<file path="config.mk">
export PLATFORM = ihp-sg13g2
export DESIGN_NAME = moving_average
export DESIGN_NICKNAME = d
export VERILOG_FILES = /design/src/rtl/ctrl_cell_pkg.sv /design/src/rtl/moving_average_sample_ring.sv /design/src/rtl/moving_average.sv
export SDC_FILE = /design/constraint.sdc
export NUM_CORES = 1
export LEC_CHECK = 0
export BUFFER_PORTS_ARGS = -buffer_cell sg13g2_buf_2
export CORE_ASPECT_RATIO = 0.6
export CORE_MARGIN = 22
export CORE_UTILIZATION = 57
export CTS_BUF_LIST = sg13g2_buf_8
export DETAILED_ROUTE_END_ITERATION = 12
export PLACE_DENSITY = 0.81
export SYNTH_ARGS = -nofsm -noshare
export SYNTH_HDL_FRONTEND = slang
export SYNTH_SLANG_ARGS = --single-unit
</file>
<file path="constraint.sdc">
create_clock -name clk -period 2.5 [get_ports clk]
set_clock_uncertainty 0.1 [all_clocks]
set_input_delay 0.25 -clock clk [delete_from_list [all_inputs] [get_ports clk]]
set_output_delay 0.25 -clock clk [all_outputs]
set_load 0.02 [all_outputs]
</file>
<file path="src/rtl/ctrl_cell_pkg.sv">
// ctrl_cell_pkg: definitions shared by the cell-chain elements.
//   DATA_MSB   - default index of the top data bit
//   data_t     - signed data word at the default width
//   ma_state_t - moving-average window state (FILL / RUN)
//   acc_width  - accumulator width for a 2^log2_depth window of w-bit samples
package ctrl_cell_pkg;

  localparam int DATA_MSB = 31;

  typedef logic signed [DATA_MSB:0] data_t;

  typedef enum logic {
    FILL = 1'b0,
    RUN  = 1'b1
  } ma_state_t;

  // A sum of 2^log2_depth signed w-bit words needs log2_depth extra bits
  // so it can never overflow.
  function automatic int acc_width(input int w, input int log2_depth);
    return w + log2_depth;
  endfunction

endpackage

</file>
<file path="src/rtl/moving_average_sample_ring.sv">
// sample_ring: DEPTH x W register ring buffer with a write pointer.
// The read port always shows the entry the next write will overwrite,
// which is the oldest sample in the window.
// Ports:
//   clk     - clock, rising edge
//   rst     - synchronous active-high reset, zeroes entries and pointer
//   clear   - synchronous flush; if wr_en is also high, wr_data lands in
//             entry 0 and the pointer moves to 1
//   wr_en   - write wr_data at the pointer and advance it
//   wr_data - sample to store
//   oldest  - entry at the write pointer
module sample_ring
  import ctrl_cell_pkg::*;
#(
  parameter int W          = DATA_MSB + 1,
  parameter int LOG2_DEPTH = 2
) (
  input  logic         clk,
  input  logic         rst,
  input  logic         clear,
  input  logic         wr_en,
  input  logic [W-1:0] wr_data,
  output logic [W-1:0] oldest
);

  localparam int DEPTH = 1 << LOG2_DEPTH;

  logic [W-1:0]          ring [DEPTH];
  logic [LOG2_DEPTH-1:0] wr_ptr;

  always_ff @(posedge clk) begin
    if (rst) begin
      for (int i = 0; i < DEPTH; i++) ring[i] <= '0;
      wr_ptr <= '0;
    end else if (clear) begin
      for (int i = 0; i < DEPTH; i++) ring[i] <= '0;
      if (wr_en) ring[0] <= wr_data;
      wr_ptr <= LOG2_DEPTH'(wr_en);
    end else if (wr_en) begin
      ring[wr_ptr] <= wr_data;
      wr_ptr       <= wr_ptr + LOG2_DEPTH'(1);
    end
  end

  assign oldest = ring[wr_ptr];

endmodule

</file>
<file path="src/rtl/moving_average.sv">
// moving_average: boxcar average over the last 2^LOG2_DEPTH valid samples.
// Build option: define MOVING_AVERAGE_ROUND_EN for round-half-up output;
// otherwise the average is floored by arithmetic shift.
// Ports:
//   clk         - clock, rising edge
//   rst         - synchronous active-high reset (priority over all else)
//   data_in     - signed sample
//   data_en     - sample valid strobe, may stay high every cycle
//   clear       - flush the window without touching data_out
//   data_out    - signed average, held between updates
//   data_en_out - one-cycle pulse when data_out has just been updated
//   state       - current window state, for observation
// Handshake: there is no back-pressure. A sample is consumed on every rising
// edge where data_en=1; data_en_out is high for exactly the cycle after an
// edge that updated data_out, with data_out valid in that cycle and held after.
module moving_average
  import ctrl_cell_pkg::*;
#(
  parameter int MSB        = DATA_MSB,
  parameter int LOG2_DEPTH = 2
) (
  input  logic               clk,
  input  logic               rst,
  input  logic signed [MSB:0] data_in,
  input  logic               data_en,
  input  logic               clear,
  output logic signed [MSB:0] data_out,
  output logic               data_en_out,
  output ma_state_t          state
);

  localparam int W     = MSB + 1;
  localparam int AW    = acc_width(W, LOG2_DEPTH);
  localparam int DEPTH = 1 << LOG2_DEPTH;
  localparam int FW    = LOG2_DEPTH + 1;

  logic signed [AW-1:0] sum_q, sum_next, sum_upd;
  logic [FW-1:0]        fill_q, fill_next;
  ma_state_t            state_next;
  logic                 pulse_next;
  logic signed [W-1:0]  oldest;
  logic signed [W-1:0]  avg;

  sample_ring #(
    .W          (W),
    .LOG2_DEPTH (LOG2_DEPTH)
  ) u_ring (
    .clk     (clk),
    .rst     (rst),
    .clear   (clear),
    .wr_en   (data_en),
    .wr_data (data_in),
    .oldest  (oldest)
  );

  // Running sum after replacing the oldest sample; during FILL the oldest
  // entries are still zero, so the same update works from the first sample.
  always_comb begin
    sum_upd = sum_q + AW'(data_in) - AW'(oldest);
  end

`ifdef MOVING_AVERAGE_ROUND_EN
  localparam int HALF = 1 << (LOG2_DEPTH - 1);
  logic signed [AW:0] rnd_sum;
  logic signed [AW:0] rnd_shift;
  always_comb begin
    rnd_sum   = (AW+1)'(sum_upd) + (AW+1)'(HALF);
    rnd_shift = rnd_sum >>> LOG2_DEPTH;
    avg       = rnd_shift[W-1:0];
  end
`else
  logic signed [AW-1:0] flr_shift;
  always_comb begin
    flr_shift = sum_upd >>> LOG2_DEPTH;
    avg       = flr_shift[W-1:0];
  end
`endif

  always_comb begin
    state_next = state;
    fill_next  = fill_q;
    sum_next   = sum_q;
    pulse_next = 1'b0;
    if (clear) begin
      // A sample arriving with clear becomes the first entry of the new window.
      state_next = FILL;
      sum_next   = data_en ? AW'(data_in) : '0;
      fill_next  = FW'(data_en);
    end else if (data_en) begin
      sum_next = sum_upd;
      if (fill_q != FW'(DEPTH)) fill_next = fill_q + FW'(1);
      if (state == RUN || fill_q == FW'(DEPTH - 1)) begin
        pulse_next = 1'b1;
        state_next = RUN;
      end
    end
  end

  always_ff @(posedge clk) begin
    if (rst) begin
      state       <= FILL;
      sum_q       <= '0;
      fill_q      <= '0;
      data_out    <= '0;
      data_en_out <= 1'b0;
    end else begin
      state       <= state_next;
      sum_q       <= sum_next;
      fill_q      <= fill_next;
      data_en_out <= pulse_next;
      if (pulse_next) data_out <= avg;
    end
  end

endmodule
</file>
* Word level (Yosys, flattened, before mapping)
Memory sizes are Yosys's and may differ from the RTL's.
Index checks and enable logic that the tools add are counted.
** Cells by class
- Reduce and logical (&&, ||, !) cells :: 8
- Equal/unequal tests :: 2
- Bitwise gates (word level) :: 5
- Add/subtract/negate cells :: 4
- Multiplexer cells :: 31
** Operators with widths (number)
- $mux 32 :: 6
- $mux 34 :: 3
- $add 34x32->34 :: 1
- $sub 34x32->34 :: 1
- $reduce_or 32->1 :: 1
- $mux 1 :: 21
- $reduce_and 2->1 :: 3
- $or 1x1->1 :: 5
- $reduce_bool 2->1 :: 2
- $add 3x1->3 const B :: 1
- $eq 3x2->1 const B :: 1
- $ne 3x3->1 const B :: 1
- $add 2x1->2 const B :: 1
- $mux 2 :: 1
- $reduce_or 2->1 :: 1
- $logic_or 1x1->1 :: 1
** Storage, ports and cells
- Bits in registers :: 73
- Output and inout port bits :: 34
- Word-level logic and storage cells :: 59
- Input port bits :: 36
- Memories kept :: 1
- Bits in writable memories :: 128
** Memories
- u_ring.ring :: words 4, bits a word 32, read ports 1, clocked after memory_dff 0, write ports 4, line moving_average_sample_ring.sv:28 : logic [W-1:0] ring [DEPTH];

* Longest topological paths before layout
Gate-level depths: netlist of the first run.
- Word-level depth :: 6
- Mapped depth :: 20
- Mapped depth without buffers :: 15

* Cells and area by module
A second synthesis of the first run with hierarchy kept.
** Second synthesis, totals
- Cells, all modules :: 1525
- Area total of the unflattened synthesis :: 23789.1 um^2
** By module, submodules not included
- moving_average :: area each 12127.9 um^2, cells each 959, instances 1, sequential area each 3478.2 um^2
- sample_ring :: area each 11661.1 um^2, cells each 566, instances 1, sequential area each 6368.5 um^2

* Worst setup path after synthesis of the first run
Ideal clock, no wire load.
- Path type :: register to register
- Start :: register u_ring.wr_ptr[1]
- End :: register sum_q[33]
- Setup slack :: -112 ps
- Library setup time :: 125 ps
- Data required time :: 2275 ps
- Clock period less this slack :: 2612 ps
- Cell stages (with the launch flop) :: 19
- Buffers on the path :: 3
- Data arrival time :: 2387 ps
- Cells stage by stage :: dfrbpq_1 > buf_16 > buf_16 > mux4_1 > buf_2 > o21ai_1 > nand2_1 > xnor2_1 > nand2_1 > nor4_2 > and4_1 > a221oi_1 > o21ai_1 > a21o_2 > and4_1 > nor4_2 > or3_1 > a21o_1 > a21oi_2
** On the way
- Longest elaborated chain between the ends :: 4
** RTL lines
- from (decl) :: line moving_average_sample_ring.sv:29 : logic [LOG2_DEPTH-1:0] wr_ptr;
- from (signal assigned) :: line moving_average_sample_ring.sv:38 : wr_ptr <= LOG2_DEPTH'(wr_en);
- from (signal assigned) :: line moving_average_sample_ring.sv:41 : wr_ptr <= wr_ptr + LOG2_DEPTH'(1);
- $mem_v2 4x32
- $sub 34x32->34 :: line moving_average.sv:59 : sum_upd = sum_q + AW'(data_in) - AW'(oldest);
- $mux 34 :: line moving_average.sv:89 : end else if (data_en) begin
- $mux 34 :: line moving_average.sv:84 : if (clear) begin
- to (signal assigned) :: line moving_average.sv:108 : sum_q <= sum_next;
- to (decl) :: line moving_average.sv:37 : logic signed [AW-1:0] sum_q, sum_next, sum_upd;
No other way between the ends. The select of a mux whose other input is x is not followed.
A chain may end at the register's enable or synchronous reset.

* Worst setup path after layout of the first run
Ends and elaborated chain as after synthesis.

==> results of run 1 <==
==> metrics by stage <==
step	TNS (ns)	util (%)	worst slack, ns	std cells
floorplan	-0.119	-	-0.0649	1815
finish	-15.63	75.5	-0.542	2415
global placement	-7.38	69.9	-0.370	2260
detailed placement	-11.70	69.9	-0.500	2260
CTS	-10.90	74.1	-0.417	2385
global route	-23.72	75.5	-0.662	2415
==> area by class of cell <==
cell class,instances,area [µm²],share of cell area [%]
multi-input cells,1160,12400,40.2
repair buffers,699,5700,18.5
flip-flops and latches,201,9850,31.9
clock inverters,2,23.6,0.0765
inverters,119,648,2.10
clock buffers,33,778,2.52
tie cells,201,1460,4.73
==> sequential cells by signal (all words and copies together) (netlist names) <==
| register | flops |
|---|---|
| sum_q | 34 |
| u_ring.ring | 128 |
| state | 1 |
| fill_q | 3 |
| data_en_out | 1 |
| data_out | 32 |
| u_ring.wr_ptr | 2 |
==> Yosys cell counts, drive strengths merged <==
cell type,instances,area [µm²]
a21o,32,408
a21oi,138,1300
a221oi,18,261
a22oi,66,716
and2,30,274
and3,9,114
and4,6,87.1
buf,134,1260
dfrbpq,201,9850
inv,119,648
mux2,9,163
mux4,32,1220
nand2,242,1760
nand2b,15,136
nand3,60,544
nand3b,3,38.1
nand4,11,120
nor2,137,998
nor2b,19,172
nor3,20,196
nor4,5,76.2
o21ai,172,1560
or2,11,99.8
or3,4,50.8
tiehi,1,7.26
xnor2,87,1260
xor2,34,494
==> path summary, 6_finish.rpt <==
kind	endpoint	cells past startpoint	from
hold reg to reg	u_ring.ring[1][29]	2	u_ring.ring[1][29]
hold / removal	u_ring.ring[2][9]	3	data_in[9]
setup / recovery	sum_q[33]	21	u_ring.wr_ptr[1]
setup reg to reg	sum_q[33]	21	u_ring.wr_ptr[1]
==> cell families after synthesis <==
group	count (synthesis)
simple gates	572
buf+inv	253
flops	201
other cells	1
compound gates	426
mux	41
xor+xnor	121
==> placed cells by master (no fill, tap or decap), types with 8 or more instances in the layout <==
master / Yosys / layout
xor2_1: 34 / 34
nor2_1: 136 / 115
buf_8: 10 / 47
nand2_2: 2 / 10
and3_1: 9 / 8
mux4_1: 32 / 32
mux2_1: 9 / 9
xnor2_1: 87 / 87
nand3_1: 60 / 60
a21o_1: 31 / 31
a21oi_1: 129 / 102
nand4_1: 11 / 11
buf_1: 111 / 543
tiehi: 1 / 201
o21ai_1: 172 / 172
nand2b_1: 15 / 15
a21oi_2: 9 / 36
nor2b_1: 19 / 13
nor3_1: 18 / 14
nor2_2: 1 / 22
inv_1: 119 / 120
a22oi_1: 66 / 66
buf_2: 5 / 134
and2_1: 29 / 25
nand2_1: 240 / 232
a221oi_1: 18 / 18
dfrbpq_1: 201 / 200
or2_1: 11 / 11
==> critical path, stage by stage, from the launching register on <==
cell and delay, ns:
dfrbpq_2 0.22, buf_16 0.10, buf_16 0.08, mux4_1 0.26
xnor2_1 0.15, buf_2 0.12, xnor2_1 0.16, buf_1 0.10
nor3_1 0.14, o21ai_1 0.07, a21o_1 0.13, o21ai_1 0.07
a221oi_1 0.11, buf_2 0.13, a221oi_1 0.22, buf_1 0.12
a21oi_1 0.03, nand2b_1 0.11, nor4_2 0.18, or3_1 0.13
a21o_1 0.12, a21oi_2 0.06
==> power breakdown <==
part | internal, mW | switching, mW
clock network | 0.982 | 0.874
logic | 1.32 | 1.64
registers | 4.48 | 0.0650
==> repair_timing <==
action / 4_1_cts / 5_1_grt
pin swaps: 51 / 94
setup endpoints to repair: 52 / 58
setup buffers: 96 / 51
gates resized for setup: 35 / 85
==> layer usage <==
metal / vias to the layer above / share of wire (%) / global-route usage, %
Metal4: 35 / 8.0 / 0.635
Metal3: 861 / 47 / 21.9
Metal1: 7039 / - / -
Metal2: 6339 / 44 / 27.6
Metal5: - / 0.92 / 0.154
==> results_dict.tcl, run 1 <==
set metrics [dict create \
    synth_mux_area_share_pct 5.80 \
    fin_area_um2 30800 \
    cp_max_fo 8 \
    netlist_instances 1615 \
    num_rows 41 \
    cts_sinks 201 \
    setup_violations 53 \
    wl_metal4_mm 4.99 \
    synth_compound_area_share_pct 17.8 \
    drcViolationCount 0 \
    cts_buffers 31 \
    fin_nets 2449 \
    grt_pass1_vias 13900 \
    dieArea_um2 62300 \
    route.metal3.wl_mm 29.1 \
    worstSkewPairLatency_ns 0.29 \
    fin_ws_ns -0.542 \
    drt-metal2-wl_mm 27.5 \
    whs_ns 0.0769 \
    p_per_area_nw_per_um2 304 \
    drv_cap 0 \
    grt_pass1_wl_mm 92.8 \
    cts_tree "done" \
    violations "negative setup slack" \
    drv_fanout 0 \
    root_buffer "buf_8" \
    cts_hold_buf 0 \
    ys.warnings.count 1 \
    portBuffers 69 \
    fin_crit_ns 3.04 \
    grt_overflow 0 \
    route.antenna.remaining_nets 0 \
    grt_max_degree 9 \
    wire_per_inst_um 25.7 \
    firstDrtPassIters 5 \
    synthXorXnorAreaFrac_pct 7.37 \
    die_w_um 308 \
    start_util_pct 58.3 \
    p_leak_nw 817 \
    worstPathRequired_ns 2.56 \
    hpwl_mm 46.3 \
    io_pins 70 \
    layout-drive-gt1-share_pct 11.7 \
    worst_ir_drop_vdd_v 0.00713 \
    n_tap_cell 0 \
    placeableCoreArea_um2 40800 \
    first_iter_violations 1007 \
    startpoint_type "flop" \
    synth_comb_area_leader "simple AND/OR/NAND/NOR gates" \
    max_freq_mhz 329 \
    rsz0062_at_grt "yes" \
    drt-total-wl_mm 62.2 \
    slew_headroom_pct 79.1 \
    dpl_cell_area_um2 28600 \
    synth-seq-cells 201 \
    fin_crit_sh_pct 122 \
    clockBufferDepth 3 \
    yosysSeqAreaShare_pct 41.3 \
    antenna_found_initial 0 \
    slew_violations 0 \
    worstSetupEndpointType "flop" \
    timing_hold_violations_final 0 \
    netlist_area_um2 23800 \
    clk_pin_slew_ns 0.04 \
    diodes 0 \
    tightest_slew_ns 0.525 \
    vias 14300 \
    area_growth_pct 29.5 \
    status "finished with violations" \
    h-tree-depth 2 \
    synth-simple-area-share_pct 19.6 \
    crit_arrival_ns 3.10 \
    grtUsageTotal_pct 12.4 \
    vias_per_cell 5.91 \
    r2r_setup_slack_ns -0.54 \
    final.fill_count 1790 \
    gp_congestion 0.502 \
    syn_avg_cell_area_um2 14.8 \
    hold_path_class "in -> reg" \
    die_h_um 202 \
    finalPower_mw 9.37 \
    ys_types 38 \
    crit_type "reg -> reg" \
]
Power figures use the tool's default switching activity.
==> run 2: changes to the inputs <==
--- a/config.mk
+++ b/config.mk
@@ -6,7 +6,6 @@
 export NUM_CORES = 1
 export LEC_CHECK = 0
 export BUFFER_PORTS_ARGS = -buffer_cell sg13g2_buf_2
-export CORE_ASPECT_RATIO = 0.6
 export CORE_MARGIN = 22
 export CORE_UTILIZATION = 57
 export CTS_BUF_LIST = sg13g2_buf_8
==> results_dict.tcl, run 2 (synthesized netlist as in run 1, its figures left out) <==
set metrics [dict create \
    status "finished with violations" \
    violations "negative setup slack" \
    largest_reg_flops 128 \
    worstSetupEndpointType "flop" \
    cp_max_fo 5 \
    grtUsageTotal_pct 11.4 \
    h-tree-depth 2 \
    dp.cells 2234 \
    regMostFlops "u_ring.ring" \
    fin_area_um2 30000 \
    die_w_um 248 \
    fin_crit_ns 2.95 \
    clk_pin_slew_ns 0.03 \
    root_buffer "buf_8" \
    gp_congestion 0.492 \
    dieArea_um2 61700 \
    layout-drive-gt1-share_pct 10.8 \
    grt_pass1_wl_mm 84.5 \
    portBuffers 69 \
    die_h_um 248 \
    slowest_stage "mux4_1" \
    final_cells 2333 \
    crit_type "reg -> reg" \
    drt-total-wl_mm 54.6 \
    tightest_slew_ns 0.569 \
    slew_headroom_pct 77.3 \
    dpl_cell_area_um2 28300 \
    worst-path-buf-inv 5 \
    postLayoutCoreUtil_pct 73.5 \
    final.fill_count 1877 \
    multi_input_area_um2 12300 \
    vias 13600 \
    fin_nets 2366 \
    antenna_found_initial 0 \
    firstDrtPassIters 6 \
    worstSkewPairLatency_ns 0.29 \
    final-seq-area_um2 9850 \
    hpwl_mm 42.4 \
    grt_pass1_vias 12900 \
    startpoint_type "flop" \
    worst_ir_drop_vdd_v 0.0112 \
    first_iter_violations 847 \
    worstPathRequired_ns 2.55 \
    cts_buffers 31 \
    timing_hold_violations_final 0 \
    clockBufferDepth 3 \
    slew_violations 0 \
    slowest_delay_ns 0.24 \
    vias_per_cell 5.82 \
    final_common_cell "buf_1" \
    fin_crit_sh_pct 118 \
    p_leak_nw 847 \
    placeableCoreArea_um2 40900 \
    setup_violations 51 \
    area_growth_pct 26.1 \
    wl_metal4_mm 3.74 \
    drv_cap 0 \
    diodes 0 \
    io_pins 70 \
    cts_tree "done" \
    drv_fanout 0 \
    critPathMostFrequentCell "a221oi_1" \
    route.metal3.wl_mm 23.6 \
    n_tap_cell 0 \
    grt_overflow 0 \
    start_util_pct 58.3 \
    drt-metal2-wl_mm 27.3 \
    num_rows 53 \
    crit_arrival_ns 3.00 \
    rsz0062_at_grt "yes" \
    grt_max_degree 9 \
    cp_top_family "compound AO/OA/AOI/OAI gates" \
    fin_ws_ns -0.452 \
    drcViolationCount 0 \
    max_freq_mhz 339 \
    final.setup.tns_ns -9.51 \
    reg_top3 "u_ring.ring (128), sum_q (34), data_out (32)" \
    p_per_area_nw_per_um2 300 \
    hold_path_class "in -> reg" \
    route.antenna.remaining_nets 0 \
    cts_sinks 201 \
    layout_common_cells "buf_1 (478), nand2_1 (232), tiehi (201)" \
    critical_path.cell_chain "buf_8 -> mux4_1 -> buf_2 -> o21ai_1 -> buf_2 -> and2_1 -> a221oi_1 -> a221oi_1 -> a21o_1 -> and4_1 -> a221oi_1 -> buf_2 -> o21ai_1 -> buf_1 -> nand2_1 -> a221oi_1 -> nor4_2 -> or3_1 -> a21o_1 -> a21oi_2" \
    wire_per_inst_um 23.4 \
]
[run 2: changes by cell type in the layout (fill, tap and decap cells not counted), sizes merged]
cell  previous run  this run
buf            732       649
inv            121       122
[run 2: power by group]
group          total, mW  switching [mW]  internal, mW
Sequential          4.54          0.0593          4.49
Combinational       2.65            1.46          1.20
Clock               1.81           0.832         0.978
[run 2: cell type report]
class	count	area share, %
clock buffer	33	2.59
clock inverter	3	0.0725
inverter	119	2.16
multi-input combinational	1160	41.0
sequential	201	32.8
tie	201	4.86
timing repair buffer	616	16.5
[run 2: worst reg2reg max path: stages (launching register included)]
cell      delay [ns]
dfrbpq_2        0.21
buf_8           0.09
mux4_1          0.24
buf_2           0.10
o21ai_1         0.09
buf_2           0.11
and2_1          0.10
a221oi_1        0.10
a221oi_1        0.19
a21o_1          0.17
and4_1          0.16
a221oi_1        0.05
buf_2           0.13
o21ai_1         0.16
buf_1           0.12
nand2_1         0.05
a221oi_1        0.20
nor4_2          0.11
or3_1           0.14
a21o_1          0.13
a21oi_2         0.07
[run 2: timing repair]
item                       in CTS  in global routing
gates cloned                    0                  0
resized for setup              56                 48
setup endpoints to repair      46                 59
pin swaps                      55                 68
hold buffers                    0                  0
setup buffers                  49                 30
[run 2: path summary, 6_finish.rpt]
path,slack (ns),depth (start not counted),to,startpoint
setup / recovery,-0.45,20,sum_q[33],u_ring.wr_ptr[1]
setup reg to reg,-0.45,20,sum_q[33],u_ring.wr_ptr[1]
hold / removal,0.08,3,u_ring.ring[2][14],data_in[14]
hold reg to reg,0.19,2,u_ring.ring[1][15],u_ring.ring[1][15]
[run 2: stage by stage]
| step | hold WS (ns) | setup WS (ns) | power, mW |
|---|---|---|---|
| after floorplan | 0.166 | -0.0649 | 5.99 |
| after global placement | 0.177 | -0.390 | 6.76 |
| after detailed placement | 0.183 | -0.584 | 6.85 |
| after CTS | 0.0578 | -0.386 | 8.79 |
| after global routing | 0.0541 | -0.575 | 9.35 |
| final | 0.0845 | -0.452 | 9.01 |
[run 2: metal layers]
layer | vias up | GRT usage (%) | share of wire (%)
Metal3 | 598 | 17.7 | 43
Metal1 | 6903 | - | -
Metal5 | - | 0 | 0.018
Metal2 | 6079 | 28.6 | 50
Metal4 | 4 | 0.603 | 6.8
==> run 3: changes to the inputs <==
--- a/config.mk
+++ b/config.mk
@@ -11,6 +11,7 @@
 export CTS_BUF_LIST = sg13g2_buf_8
 export DETAILED_ROUTE_END_ITERATION = 12
 export PLACE_DENSITY = 0.81
+export REMOVE_ABC_BUFFERS = 1
 export SYNTH_ARGS = -nofsm -noshare
 export SYNTH_HDL_FRONTEND = slang
 export SYNTH_SLANG_ARGS = --single-unit
==> results_dict.tcl, run 3 (synthesized netlist as in run 1, its figures left out) <==
set metrics [dict create \
    grt_max_degree 9 \
    antenna_found_initial 0 \
    diodes 0 \
    clockBufferDepth 3 \
    timing_hold_violations_final 0 \
    r2r_end "sum_q[32]" \
    cts_sinks 201 \
    reg2regPathDepth 23 \
    worstSkewPairLatency_ns 0.28 \
    cts_buffers 31 \
    io_pins 70 \
    fin_ws_ns -0.612 \
    violations "negative setup slack" \
    fin_crit_sh_pct 124 \
    wire_per_inst_um 24.7 \
    grt_pass1_wl_mm 90.1 \
    largest_reg_flops 128 \
    setup_violations 52 \
    hold_end "u_ring.ring[2][30]" \
    crit_arrival_ns 3.16 \
    dieArea_um2 61700 \
    p_per_area_nw_per_um2 300 \
    portBuffers 69 \
    regMostFlops "u_ring.ring" \
    clkPwrFrac_pct 20.7 \
    drv_fanout 0 \
    grt_pass1_vias 13500 \
    p_sw_share_pct 25.9 \
    rsz0062_at_grt "yes" \
    route.antenna.remaining_nets 0 \
    area_growth_pct 27.5 \
    final_common_cell "buf_1" \
    reg_top3 "u_ring.ring (128), sum_q (34), data_out (32)" \
    cts_tree "done" \
    cp_max_fo 5 \
    p_leak_nw 850 \
    layout_common_cells "buf_1 (487), nand2_1 (231), tiehi (201)" \
    comb_power_share_pct 29.5 \
    drcViolationCount 0 \
    r2r_setup_slack_ns -0.61 \
    slew_violations 0 \
    first_iter_violations 1089 \
    finalPower_mw 9.13 \
    max_freq_mhz 321 \
    tightest_slew_ns 0.477 \
    crit_type "reg -> reg" \
    slew_headroom_pct 81.0 \
    min_path_cells 3 \
    layout-drive-gt1-share_pct 11.5 \
    p_seq_share_pct 49.8 \
    status "finished with violations" \
    clk_pin_slew_ns 0.04 \
    worstSetupEndpointType "flop" \
    fin_nets 2380 \
    die_w_um 248 \
    hpwl_mm 43.5 \
    final.fill_count 1775 \
    p_switching_mw 2.37 \
    final.setup.tns_ns -16.88 \
    internal_power_mw 6.76 \
    worstPathRequired_ns 2.55 \
    h-tree-depth 2 \
    vias_per_cell 6.04 \
    rr_startpoint "u_ring.wr_ptr[1]" \
    drv_cap 0 \
    cts_hold_buf 0 \
    final-seq-area_um2 9850 \
    gp_congestion 0.500 \
    grtUsageTotal_pct 12.2 \
    n_tap_cell 0 \
    root_buffer "buf_8" \
    grt_overflow 0 \
    fin_crit_ns 3.11 \
    placeableCoreArea_um2 40900 \
    start_util_pct 58.3 \
    min-delay-start "data_in[30]" \
    firstDrtPassIters 5 \
    worst_ir_drop_vdd_v 0.00464 \
    startpoint_type "flop" \
    die_h_um 248 \
    multi_input_area_um2 12400 \
    hold_path_class "in -> reg" \
    drt-total-wl_mm 57.9 \
    num_rows 53 \
    vias 14200 \
]
==> run 3: cell types whose count changed in the layout (fill, tap and decap cells not counted), sizes merged <==
cell / previous run / this run
buf: 649 / 665
inv: 122 / 120
==> run 3: critical path, stage by stage (launching register included) <==
cell and delay (ns):
dfrbpq_2 0.19, buf_8 0.08, mux4_1 0.22, buf_1 0.09, buf_1 0.07, o21ai_1 0.10, buf_1 0.10, buf_1 0.07
a21o_1 0.11, a21o_1 0.12, a221oi_1 0.13, buf_2 0.14, buf_8 0.08, nand3_1 0.09, a21o_2 0.20, a221oi_1 0.18
buf_2 0.14, o21ai_1 0.11, and2_2 0.14, o21ai_1 0.11, a21oi_2 0.09, xor2_1 0.12, a21oi_1 0.09, nor2_1 0.09
==> run 3: area by class of cell <==
type / count / share of cell area (%)
Multi-Input combinational cell: 1160 / 40.7
Sequential cell: 201 / 32.4
Timing Repair Buffer: 630 / 17.2
Tie cell: 201 / 4.80
Clock buffer: 35 / 2.72
Inverter: 119 / 2.14
Clock inverter: 1 / 0.0179
==> run 3: repair_timing <==
| action | CTS | global route |
|---|---|---|
| pin swaps | 77 | 88 |
| setup buffers | 114 | 57 |
| gates resized for setup | 58 | 78 |
| endpoints found under the setup margin | 37 | 59 |
==> run 3: how the worst max path moves through the flow <==
stage | endpoint | startpoint | cells past startpoint | slack (ns)
2_1_floorplan | u_ring.ring[2][0] | u_ring.wr_ptr[1] | 4 | -2.06
3_3_place_gp | data_out[28] | u_ring.wr_ptr[1] | 20 | -0.32
3_5_place_dp | sum_q[33] | u_ring.wr_ptr[0] | 19 | -0.45
4_1_cts | sum_q[33] | u_ring.wr_ptr[1] | 18 | -0.40
5_1_grt | sum_q[32] | u_ring.wr_ptr[1] | 23 | -0.76
6_report | sum_q[32] | u_ring.wr_ptr[1] | 23 | -0.61
==> run 3: power groups by stage <==
stage	clock, mW	sequential, mW	combinational (mW)
floorplan	0	4.59	1.31
global placement	0	4.58	2.08
detailed placement	0	4.59	2.16
CTS	1.87	4.54	2.45
global route	1.98	4.55	2.93
finish	1.89	4.54	2.70
==> run 3: metal layers <==
metal   share of wire, %  wire length (µm)  GRT usage [%]
Metal2                51             29600           32.2
Metal3                40             22900           17.0
Metal4               9.3              5390           1.25
Metal5             0.076                44              0
==> run 3: stage by stage <==
stage          std cells  util [%]  setup WS, ns  hold WS (ns)  area, µm²
2_1_floorplan       1681         -         -2.06         0.166      24000
3_3_place_gp        2203      68.7        -0.323         0.178      28100
3_5_place_dp        2203      68.7        -0.449         0.183      28100
4_1_cts             2346      73.5        -0.397        0.0659      30000
5_1_grt             2347      74.3        -0.762        0.0723      30400
6_report            2347      74.3        -0.612        0.0794      30400
